<file path="src/rtl/multi_channel_blinker_pkg.sv">
// multi_channel_blinker shared definitions
// state encodings and default widths
package multi_channel_blinker_pkg;

  localparam int NUM_CH  = 4;
  localparam int CNT_W   = 32;
  localparam int PULSE_W = 8;

  typedef enum logic [1:0] {
    ST_IDLE = 2'd0,
    ST_ON   = 2'd1,
    ST_OFF  = 2'd2
  } state_t;

endpackage

</file>
<file path="src/rtl/multi_channel_blinker_if.sv">
// multi_channel_blinker control/status bundle
// packed per-channel buses, ch i at [i*W +: W]
interface multi_channel_blinker_if #(
  parameter int NUM_CH  = 4,
  parameter int CNT_W   = 32,
  parameter int PULSE_W = 8
);

  logic [NUM_CH-1:0]         start;
  logic [NUM_CH-1:0]         stop;
  logic [NUM_CH*CNT_W-1:0]   on_time;
  logic [NUM_CH*CNT_W-1:0]   off_time;
  logic [NUM_CH*PULSE_W-1:0] pulses;
  logic [NUM_CH-1:0]         out;
  logic [NUM_CH-1:0]         busy;
  logic [NUM_CH-1:0]         done;

  modport master (
    output start, stop, on_time, off_time, pulses,
    input  out, busy, done
  );

  modport slave (
    input  start, stop, on_time, off_time, pulses,
    output out, busy, done
  );

endinterface

</file>
<file path="src/rtl/multi_channel_blinker_channel.sv">
// multi_channel_blinker single channel
// IDLE/ON/OFF FSM with phase and burst counters
module multi_channel_blinker_channel
  import multi_channel_blinker_pkg::*;
#(
  parameter int CNT_W   = 32,
  parameter int PULSE_W = 8
) (
  input  logic               clk,
  input  logic               reset,
  input  logic               start,
  input  logic               stop,
  input  logic [CNT_W-1:0]   on_time,
  input  logic [CNT_W-1:0]   off_time,
  input  logic [PULSE_W-1:0] pulses,
  output logic               out,
  output logic               busy,
  output logic               done
);

  state_t             state, st_n;
  logic [CNT_W-1:0]   cnt, cnt_n;
  logic [PULSE_W-1:0] rem, rem_n;
  logic [CNT_W-1:0]   on_q, on_n;
  logic [CNT_W-1:0]   off_q, off_n;
  logic               burst_q, burst_n;
  logic               done_n;

  // a zero duration behaves as one cycle
  function automatic logic [CNT_W-1:0] phase_len(
    input logic [CNT_W-1:0] d
  );
    return (d == '0) ? '0 : d - CNT_W'(1);
  endfunction

  // state, counters, latched config, registered outputs
  always_ff @(posedge clk or negedge reset) begin
    if (!reset) begin
      state   <= ST_IDLE;
      cnt     <= '0;
      rem     <= '0;
      on_q    <= '0;
      off_q   <= '0;
      burst_q <= 1'b0;
      out     <= 1'b0;
      busy    <= 1'b0;
      done    <= 1'b0;
    end else begin
      state   <= st_n;
      cnt     <= cnt_n;
      rem     <= rem_n;
      on_q    <= on_n;
      off_q   <= off_n;
      burst_q <= burst_n;
      out     <= (st_n == ST_ON);
      busy    <= (st_n != ST_IDLE);
      done    <= done_n;
    end
  end

  // next state; stop overrides everything
  always_comb begin
    st_n    = state;
    cnt_n   = cnt;
    rem_n   = rem;
    on_n    = on_q;
    off_n   = off_q;
    burst_n = burst_q;
    done_n  = 1'b0;
    if (stop) begin
      st_n = ST_IDLE;
    end else begin
      case (state)
        ST_ON: begin
          if (cnt != '0) begin
            cnt_n = cnt - CNT_W'(1);
          end else if (burst_q &&
                       rem == PULSE_W'(1)) begin
            st_n   = ST_IDLE;
            done_n = 1'b1;
          end else begin
            st_n  = ST_OFF;
            cnt_n = phase_len(off_q);
            if (burst_q)
              rem_n = rem - PULSE_W'(1);
          end
        end
        ST_OFF: begin
          if (cnt != '0) begin
            cnt_n = cnt - CNT_W'(1);
          end else begin
            st_n  = ST_ON;
            cnt_n = phase_len(on_q);
          end
        end
        default: begin
          st_n = ST_IDLE;
          if (start) begin
            st_n    = ST_ON;
            cnt_n   = phase_len(on_time);
            rem_n   = pulses;
            on_n    = on_time;
            off_n   = off_time;
            burst_n = (pulses != '0);
          end
        end
      endcase
    end
  end

endmodule

</file>
<file path="src/rtl/multi_channel_blinker.sv">
// multi_channel_blinker top
// slices the packed buses across NUM_CH channels
module multi_channel_blinker
  import multi_channel_blinker_pkg::*;
#(
  parameter int NUM_CH  = 4,
  parameter int CNT_W   = 32,
  parameter int PULSE_W = 8
) (
  input logic              clk,
  input logic              reset,
  multi_channel_blinker_if.slave bus
);

  logic [NUM_CH-1:0] out_w;
  logic [NUM_CH-1:0] busy_w;
  logic [NUM_CH-1:0] done_w;

  assign bus.out  = out_w;
  assign bus.busy = busy_w;
  assign bus.done = done_w;

  for (genvar i = 0; i < NUM_CH; i++) begin : g_ch
    multi_channel_blinker_channel #(
      .CNT_W  (CNT_W),
      .PULSE_W(PULSE_W)
    ) u_ch (
      .clk     (clk),
      .reset   (reset),
      .start   (bus.start[i]),
      .stop    (bus.stop[i]),
      .on_time (bus.on_time[i*CNT_W +: CNT_W]),
      .off_time(bus.off_time[i*CNT_W +: CNT_W]),
      .pulses  (bus.pulses[i*PULSE_W +: PULSE_W]),
      .out     (out_w[i]),
      .busy    (busy_w[i]),
      .done    (done_w[i])
    );
  end

endmodule
</file>
<file path="src/flat_wrapper.sv">
// flat-port wrapper written by rule: the top's interface ports become plain ports
module multi_channel_blinker_flat import multi_channel_blinker_pkg::*;
#(
  parameter int NUM_CH  = 4,
  parameter int CNT_W   = 32,
  parameter int PULSE_W = 8
)
  (clk, reset, bus_start, bus_stop, bus_on_time, bus_off_time, bus_pulses, bus_out, bus_busy, bus_done);
  multi_channel_blinker_if #(.NUM_CH(NUM_CH), .CNT_W(CNT_W), .PULSE_W(PULSE_W)) bus_i ();
  input logic clk;
  input logic reset;
  input wire logic [$bits(bus_i.start)-1:0] bus_start;
  input wire logic [$bits(bus_i.stop)-1:0] bus_stop;
  input wire logic [$bits(bus_i.on_time)-1:0] bus_on_time;
  input wire logic [$bits(bus_i.off_time)-1:0] bus_off_time;
  input wire logic [$bits(bus_i.pulses)-1:0] bus_pulses;
  output wire logic [$bits(bus_i.out)-1:0] bus_out;
  output wire logic [$bits(bus_i.busy)-1:0] bus_busy;
  output wire logic [$bits(bus_i.done)-1:0] bus_done;
  assign bus_i.start = bus_start;
  assign bus_i.stop = bus_stop;
  assign bus_i.on_time = bus_on_time;
  assign bus_i.off_time = bus_off_time;
  assign bus_i.pulses = bus_pulses;
  assign bus_out = bus_i.out;
  assign bus_busy = bus_i.busy;
  assign bus_done = bus_i.done;
  multi_channel_blinker #(.NUM_CH(NUM_CH), .CNT_W(CNT_W), .PULSE_W(PULSE_W)) u_core (.clk(clk), .reset(reset), .bus(bus_i));
endmodule
</file>
<file path="config.mk">
export PLATFORM = ihp-sg13g2
export DESIGN_NAME = multi_channel_blinker_flat
export DESIGN_NICKNAME = d
export VERILOG_FILES = /design/src/rtl/multi_channel_blinker_pkg.sv /design/src/rtl/multi_channel_blinker_if.sv /design/src/rtl/multi_channel_blinker_channel.sv /design/src/rtl/multi_channel_blinker.sv /design/src/flat_wrapper.sv
export SDC_FILE = /design/constraint.sdc
export NUM_CORES = 1
export LEC_CHECK = 0
export BUFFER_PORTS_ARGS = -buffer_cell sg13g2_buf_1
export CAP_MARGIN = 10
export CORE_UTILIZATION = 50
export CTS_BUF_LIST = sg13g2_buf_8
export DETAILED_ROUTE_END_ITERATION = 12
export PLACE_DENSITY = 0.7
export SLEW_MARGIN = 30
export SYNTH_ARGS = -nofsm -noshare
export SYNTH_HDL_FRONTEND = slang
export SYNTH_HIERARCHICAL = 1
export SYNTH_SLANG_ARGS = --single-unit
</file>
<file path="constraint.sdc">
create_clock -name clk -period 3.9 [get_ports clk]
set_clock_uncertainty 0.1 [all_clocks]
set_input_delay 0 -clock clk [delete_from_list [all_inputs] [get_ports clk]]
set_output_delay 0 -clock clk [all_outputs]
set_load 0.05 [all_outputs]
</file>
* Yosys cells after proc, flatten, opt, wreduce, memory -nomap -nowiden
Cells that the tools add are included. W data, S select, Z words.
Storage, ports and cells: flip-flop bits (word level) 440, input bits 298
Operators by class: $add $sub $neg 20, bitwise gates (word level) 12, eq/ne operators 32, reductions and logical operators 52, mux-type cells 92
Operators with widths (number):
- $mux W32 | 28
- $sub A32 B1 Y32 const B | 16
- $logic_not A32 Y1 | 12
- $pmux W32 S2 | 4
- $mux W8 | 16
- $reduce_bool A32 Y1 | 4
- $pmux W8 S2 | 4
- $eq A8 B1 Y1 const B | 4
- $mux W2 | 16
- $reduce_bool A8 Y1 | 4
- $sub A8 B1 Y8 const B | 4
- $ne A2 B2 Y1 const B | 12
- $reduce_and A3 Y1 | 8
- $reduce_and A6 Y1 | 4
- $mux W1 | 20
- $eq A2 B1 Y1 const B | 8
- $pmux W2 S2 | 4
- $reduce_bool A2 Y1 | 8
- $ne A3 B3 Y1 const B | 4
- $not A1 Y1 | 12
- $reduce_bool A3 Y1 | 4
- $eq A2 B2 Y1 const B | 4
- $reduce_or A2 Y1 | 4
- $logic_and A1 B1 Y1 | 4

* Longest topological paths before layout
Gate-level depths: netlist of the first run.
word-level depth 7, depth in mapped cells 13

* By module
Netlist of the first run, hierarchy kept.
Modules (own cells, without submodules):
- multi_channel_blinker_channel at u_core.g_ch[0].u_ch ... | cells an instance 805, times used 2, sequential area each 5339.8 sq um, area each 12915.4 sq um
- multi_channel_blinker_channel at u_core.g_ch[3].u_ch | cells an instance 814, times used 1, sequential area each 5339.8 sq um, area each 13310.5 sq um
- multi_channel_blinker_channel at u_core.g_ch[2].u_ch | cells an instance 822, times used 1, sequential area each 5339.8 sq um, area each 13240.0 sq um

* Least setup slack after synthesis of the first run
Ideal clock, no wire load.
kind register to register, from reg u_core.g_ch[0].u_ch.cnt[1], to reg u_core.g_ch[0].u_ch.rem[2], data required time 3672 ps, stages on the path, launching flop included 14, setup time 128 ps, path slack 2081 ps, data arrival time 1591 ps, path through dfrbpq_1 > buf_4 > or4_1 > nor4_2 > and3_1 > buf_8 > and2_1 > buf_2 > nand4_1 > a221oi_1 > buf_2 > buf_8 > o21ai_1 > a22oi_1
On the way: word-level cells in the longest chain between the ends 3
RTL lines:
- start, declared | RTL line multi_channel_blinker_channel.sv:22 | logic [CNT_W-1:0] cnt, cnt_n;
- start signal, assigned | RTL line multi_channel_blinker_channel.sv:50 | cnt <= cnt_n;
- $reduce_bool A32 Y1 | RTL line multi_channel_blinker_channel.sv:75 | if (cnt != '0) begin
- $ne A2 B2 Y1 (no source line)
- $reduce_and A6 Y1 (no source line)
- end signal, assigned | RTL line multi_channel_blinker_channel.sv:51 | rem <= rem_n;
- end, declared | RTL line multi_channel_blinker_channel.sv:23 | logic [PULSE_W-1:0] rem, rem_n;
Every way passes these cells. A chain may end at the register's enable or synchronous reset.

* Worst setup path in the final report of the first run
from reg u_core.g_ch[2].u_ch.cnt[9], to reg u_core.g_ch[2].u_ch.cnt[10]
On the way: word-level cells in the longest chain between the ends 3
RTL lines:
- start, declared | RTL line multi_channel_blinker_channel.sv:22
- start signal, assigned | RTL line multi_channel_blinker_channel.sv:50
- $sub A32 B1 Y32 or $reduce_bool A32 Y1 (tied branches)
- $mux W32 (tied with other cells) | RTL line multi_channel_blinker_channel.sv:89 | if (cnt != '0) begin
- $pmux W32 S2 or $reduce_and A3 Y1 (tied branches)
Parallel ways exist; a longest one is shown, timed or not.

==> flow_summary.ini, run 1 <==
[global_routing]
grtUsageTotal = 0.1240
grt_overflow = 0
grt_pass1_wl_microns = 190700
antenna_found_initial = 5
grt_max_degree = 9
grt_pass1_vias = 27255

[logic_synthesis]
synth_compound_area_frac = 0.1559
yosysSeqAreaShare = 0.4078
synth_top_area_share = 0.4078
synth_flop_cell = dfrbpq_1
yosys.area_share.simple = 0.2044
synth_cell_type_count = 39
synth_comb_area_leader = simple AND/OR/NAND/NOR gates
netlist_area_sq_um = 52390
synth_seq_cells = 436
syn_inst = 3246
synthTopCellsByCount = 436 x dfrbpq_1, 331 x o21ai_1, 249 x mux2_1
synth.most_common_cell = dfrbpq_1
syn_nets = 3544
ys_warn_count = 8
synth_top_cell_by_area = dfrbpq_1
synth_xor_area_frac = 0.08119
synthTopCellsByArea = dfrbpq_1 41%, mux2_1 8.6%, o21ai_1 5.7%, xnor2_1 4.5%, xor2_1 3.6%
synth_mux_area_frac = 0.08701
postSynthAreaPerCell_sq_um = 16.14

[detailed_routing]
wl_per_cell_microns = 31.65
postRouteAntennaNets = 0
firstDrtPassIters = 5
drt_iter0_markers = 1724
wl_metal2_microns = 59530
wl_metal4_microns = 4690
vias = 26867
routed_via_density = 6.805
remaining_drc_errors = 0
wirelength_microns = 125000
dr_wl_metal3_microns = 60500

[floorplan]
die_h_microns = 358.7
die_w_microns = 358.7
tapCellCount = 0
dieArea_sq_um = 128700
start_util = 0.5047
ios = 310
coreArea_sq_um = 103800
rows = 85

[layout]
drive_above_1_share = 0.03698
fin_nets = 4243
syn2layout_area_growth_pct = 15.26
regArea_sq_um = 21360
fin_area_sq_um = 60380
multi_input_area_sq_um = 27690
num-fill-cells = 5361
num_antenna_cells = 0

[placement]
port_buffers = 309
hpwl_microns = 93860
gp_congestion = 0.5424
dpl-instance-area_sq_um = 53910

[setup_path]
arrival_ns = 2.80
crit_family = simple AND/OR/NAND/NOR gates
critPathLaunchType = register
crit_chain = nor3_1, nand4_1, or3_1, o21ai_1, buf_1, buf_2, buf_1, buf_1, a21oi_1, a22oi_1
startpoint = u_core/g_ch[2].u_ch/cnt[9]
criticalPathCategory = reg -> reg
path_buf_inv = 4
reg2reg_from = u_core/g_ch[2].u_ch/cnt[9]
worst_path_max_delay_cell = o21ai_1
critPathCaptureType = register
cp_common_cell = buf_1
required_ns = 4.01
max_stage_delay_ns = 0.42
cp_max_fo = 8

[pwr]
p_leak_uw = 3.111
p_clk_frac = 0.196
p_switching_uw = 2796
p_int_uw = 9367
power_frac_comb = 0.172
switching_share = 0.2298
max-vdd-ir-drop_v = 0.004220
p_seq_frac = 0.632
power_density_nw_per_um2 = 201.5

[timing]
hold_viol_final = 0
fmax_ghz = 0.3720
max_slew.worst_pin.slew_ns = 0.8130
drv_slew = 0
slew_headroom = 0.6757
setup_viol = 0
drv_fanout = 0
period_needed_ns = 2.688
fin_crit_sh = 0.6893
grt_setup_unrepaired = no
fin_setup_tns_ns = 0
hold_slack_ns = 0.05242

[clocking]
cts_resized = 0
htree_num_levels = 3
clk_pin_slew_ns = 0.03
clockBufferDepth = 3
clock_latency_ns = 0.34
numCtsBuffers = 64
cts_sinks = 436
cts_tree = built
cts_root_buffer = buf_8

[status]
status = finished, final reports clean

[job]
maxCapViolCount = 0

[min_path]
hold_path.class = in -> async
==> path summary, 6_finish.rpt <==
kind,endpoint,slack [ns],cells past startpoint
setup / recovery,u_core/g_ch[2].u_ch/cnt[10],1.21,10
hold / removal,u_core/g_ch[1].u_ch/on_q[17],0.05,2
setup reg to reg,u_core/g_ch[2].u_ch/cnt[10],1.21,10
hold reg to reg,u_core/g_ch[1].u_ch/cnt[18],0.18,2
max in group asynchronous,u_core/g_ch[0].u_ch/off_q[3],2.76,5
min in group clk,u_core/g_ch[2].u_ch/off_q[27],0.10,4
==> layout by cell type (no fill, tap or decap), types with 26 or more instances in the layout <==
cell type	Yosys	routed
o21ai_1	331	331
nor2b_1	83	83
nor3_1	145	145
xnor2_1	164	164
a21o_1	70	70
nor4_2	26	26
xor2_1	129	129
a22oi_1	157	157
nand2b_1	93	93
nor4_1	108	108
or4_1	40	40
dlygate4sd3_1	0	301
mux2_1	249	249
dfrbpq_1	436	436
nand4_1	40	40
buf_1	121	567
nor2_1	176	176
or2_1	38	38
a221oi_1	78	78
and2_1	46	46
nand2_1	152	152
inv_1	121	125
or3_1	26	26
nand3_1	77	77
a21oi_1	138	138
buf_8	22	65
==> cell type report <==
cell class / count / area share
Clock inverter: 4 / 0.0003606
Multi-Input combinational cell: 2445 / 0.4586
Clock buffer: 65 / 0.02539
Timing Repair Buffer: 875 / 0.1507
Inverter: 123 / 0.01121
Sequential cell: 436 / 0.3537
==> repair_timing <==
item	in CTS	in global routing
hold endpoints to repair	397	0
hold buffers	301	0
setup buffers	0	0
==> power by group through the flow <==
stage          clock network [uW]  registers [uW]  logic, uW
3_3_place_gp                    0            7700       1830
5_1_grt                      2530            7770       2290
4_1_cts                      2380            7670       2050
3_5_place_dp                    0            7720       1840
6_report                     2390            7690       2090
2_1_floorplan                   0            7500       1470
==> through the flow <==
step           instances  power, uW    util  worst slack [ns]
6_report            3948      12170  0.5818             1.212
5_1_grt             3948      12590  0.5818             1.034
4_1_cts             3948      12100  0.5818             1.280
3_5_place_dp        3578       9564  0.5194             1.296
3_3_place_gp        3578       9531  0.5194             1.381
2_1_floorplan       3246       8964       -             2.081
==> layer usage <==
layer   vias to the layer above  global-route usage  part of all wire
Metal1                    13399                   -                 -
Metal2                    12648              0.2823              0.48
Metal3                      794              0.2157              0.48
Metal4                       26            0.002952             0.038
Metal5                        -           0.0002679            0.0018
==> flip-flops by register name, indices dropped and copies added (netlist names) <==
name	flops
u_core/g_ch.u_ch/cnt	128
u_core/g_ch.u_ch/off_q	128
u_core/g_ch.u_ch/on_q	128
u_core/g_ch.u_ch/rem	32
u_core/g_ch.u_ch/state	8
u_core/g_ch.u_ch/burst_q	4
u_core/g_ch.u_ch/busy	4
u_core/g_ch.u_ch/done	4
==> cell families after synthesis <==
kind of cell,Yosys count
flops,436
buf+inv,365
simple gates,1114
xor+xnor,293
compound gates,787
mux,251
Power figures use the tool's default switching activity.
==> run 2: changes to the inputs <==
- PLACE_DENSITY: 0.7 -> 0.73
- clock period: 3.9 -> 2.4 ns (I/O delays scaled with it)
==> run 2 against run 1 <==
Via count up 4.0%. Sequential power up 63%. Power up 63%. Core utilization up 0.66 points. Flip-flop and latch count unchanged. Non-clock buffer count up 71. Clock-buffer cell count unchanged. Clock power up 62%. Maximum frequency up 20%. Die area unchanged. Wire length up 3.3%. Sequential share of layout area down 0.40 points. Critical path type unchanged. Largest power group unchanged. Highest routed layer unchanged.
==> flow_summary.ini, run 2 (synthesis gave the netlist of run 1 again) <==
[clocking]
cts_tree = built
cts_post_setup_buffers_inserted = 0
clockBufferDepth = 3
clk_pin_slew_ns = 0.03
numCtsBuffers = 64
cts_root_buffer = buf_8
htree_num_levels = 3
cts_sinks = 436
clock_latency_ns = 0.34

[detailed_routing]
postRouteAntennaNets = 0
routed_via_density = 6.956
remaining_drc_errors = 0
firstDrtPassIters = 5
wirelength_microns = 129100
wl_per_cell_microns = 32.13
vias = 27948
drt_iter0_markers = 1972

[setup_path]
r2r.worst_path.cells = 9
critPathLaunchType = register
rrSetupSlack_ns = 0.16
regToRegEndpoint = u_core/g_ch[0].u_ch/rem[7]
reg2reg_from = u_core/g_ch[0].u_ch/cnt[0]
cp_max_fo = 7
required_ns = 2.50
critPathCaptureType = register
arrival_ns = 2.34
criticalPathCategory = reg -> reg

[global_routing]
grt_max_degree = 9
grt_pass1_wl_microns = 196600
grtUsageTotal = 0.1283
grt_overflow = 0
antenna_found_initial = 4
grt_pass1_vias = 27868

[min_path]
worstHoldEndpoint = u_core/g_ch[3].u_ch/off_q[0]
hold_path.class = in -> reg
hold_start = bus_off_time[96]
hold_depth = 4

[status]
status = finished, final reports clean

[job]
maxCapViolCount = 0

[floorplan]
start_util = 0.5047
dieArea_sq_um = 128700
tapCellCount = 0
rows = 85
ios = 310
coreArea_sq_um = 103800
die_w_microns = 358.7
die_h_microns = 358.7

[layout]
reg_top3 = u_core/g_ch.u_ch/cnt x128, u_core/g_ch.u_ch/off_q x128, u_core/g_ch.u_ch/on_q x128
fin_nets = 4314
fin_area_sq_um = 61070
num_antenna_cells = 0
drive_above_1_share = 0.04405
syn2layout_area_growth_pct = 16.57
final_cell_mix = 610 x buf_1, 436 x dfrbpq_1, 331 x o21ai_1, 300 x dlygate4sd3_1, 249 x mux2_1
final_common_cell = buf_1

[placement]
dpl-instance-area_sq_um = 54620
hpwl_microns = 96260
port_buffers = 309
gp_congestion = 0.5664

[pwr]
power_frac_comb = 0.176
p_clk_frac = 0.195
p_int_uw = 15260
p_seq_frac = 0.630
switching_share = 0.2316
p_leak_uw = 3.081
power_density_nw_per_um2 = 325.2
max-vdd-ir-drop_v = 0.006829
p_switching_uw = 4599

[timing]
period_needed_ns = 2.242
slew_headroom = 0.8125
hold_viol_final = 0
drv_fanout = 0
fmax_ghz = 0.4460
drv_slew = 0
fin_setup_tns_ns = 0
fin_crit_sh = 0.9343
setup_viol = 0
hold_slack_ns = 0.1017
max_slew.worst_pin.slew_ns = 0.4702
grt_setup_unrepaired = no
-- run 2: changes by cell type in the layout (fill, tap and decap cells not counted), sizes merged --
cell	change
buf	+72
dlygate4sd3	-1
inv	-1
-- run 2: worst max-delay path: stages, from the launching register on --
cell and delay (ns):
dfrbpq_1 0.22, or4_1 0.27, nor4_2 0.16, and3_1 0.20
and2_1 0.23, nand4_1 0.15, a221oi_1 0.36, buf_1 0.22
o21ai_1 0.10, a22oi_1 0.11
-- run 2: worst max path at each step --
stage	startpoint	endpoint	depth (start not counted)
after floorplan	u_core/g_ch[0].u_ch/cnt[1]	u_core/g_ch[0].u_ch/rem[2]	13
after global placement	u_core/g_ch[1].u_ch/on_q[0]	u_core/g_ch[1].u_ch/cnt[25]	9
after detailed placement	u_core/g_ch[0].u_ch/cnt[0]	u_core/g_ch[0].u_ch/cnt[24]	11
after CTS	u_core/g_ch[0].u_ch/cnt[0]	u_core/g_ch[0].u_ch/cnt[24]	11
after global routing	u_core/g_ch[1].u_ch/cnt[0]	u_core/g_ch[1].u_ch/rem[0]	10
final	u_core/g_ch[0].u_ch/cnt[0]	u_core/g_ch[0].u_ch/rem[7]	9
-- run 2: power by group through the flow --
stage	clock network [uW]	logic, uW	registers [uW]
2_1_floorplan	0	2380	12200
3_3_place_gp	0	3010	12500
3_5_place_dp	0	3050	12600
4_1_cts	3840	3390	12500
5_1_grt	4130	3800	12600
6_report	3860	3490	12500
-- run 2: per-stage QoR --
| step | instances | utilization | setup slack (ns) | power [uW] |
|---|---|---|---|---|
| CTS | 4018 | 0.5883 | 0.2136 | 19700 |
| finish | 4018 | 0.5884 | 0.1576 | 19860 |
| detailed placement | 3650 | 0.5262 | 0.2242 | 15610 |
| floorplan | 3246 | - | 0.5813 | 14570 |
| global route | 4018 | 0.5884 | 0.01420 | 20570 |
| global placement | 3650 | 0.5262 | 0.2314 | 15530 |
-- run 2: what timing repair did --
| item | in CTS | in global routing |
|---|---|---|
| endpoints found under the hold margin | 395 | 0 |
| hold buffers | 300 | 0 |
| setup endpoints to repair | 0 | 1 |
| gates resized for setup | 0 | 2 |
-- run 2: metal layers --
layer / share of wire / global-route usage / routed length [microns]
Metal2: 0.47 / 0.2989 / 60880
Metal3: 0.48 / 0.2172 / 61490
Metal4: 0.051 / 0.004067 / 6567
Metal5: 0.0012 / 0 / 149
-- run 2: final cells by class --
type,count,area (sq um)
inverters,123,678.6
repair buffers,946,9787
multi-input cells,2445,27690
clock buffers,65,1533
flip-flops and latches,436,21360
clock inverters,3,18.14
fillers,5309,42720
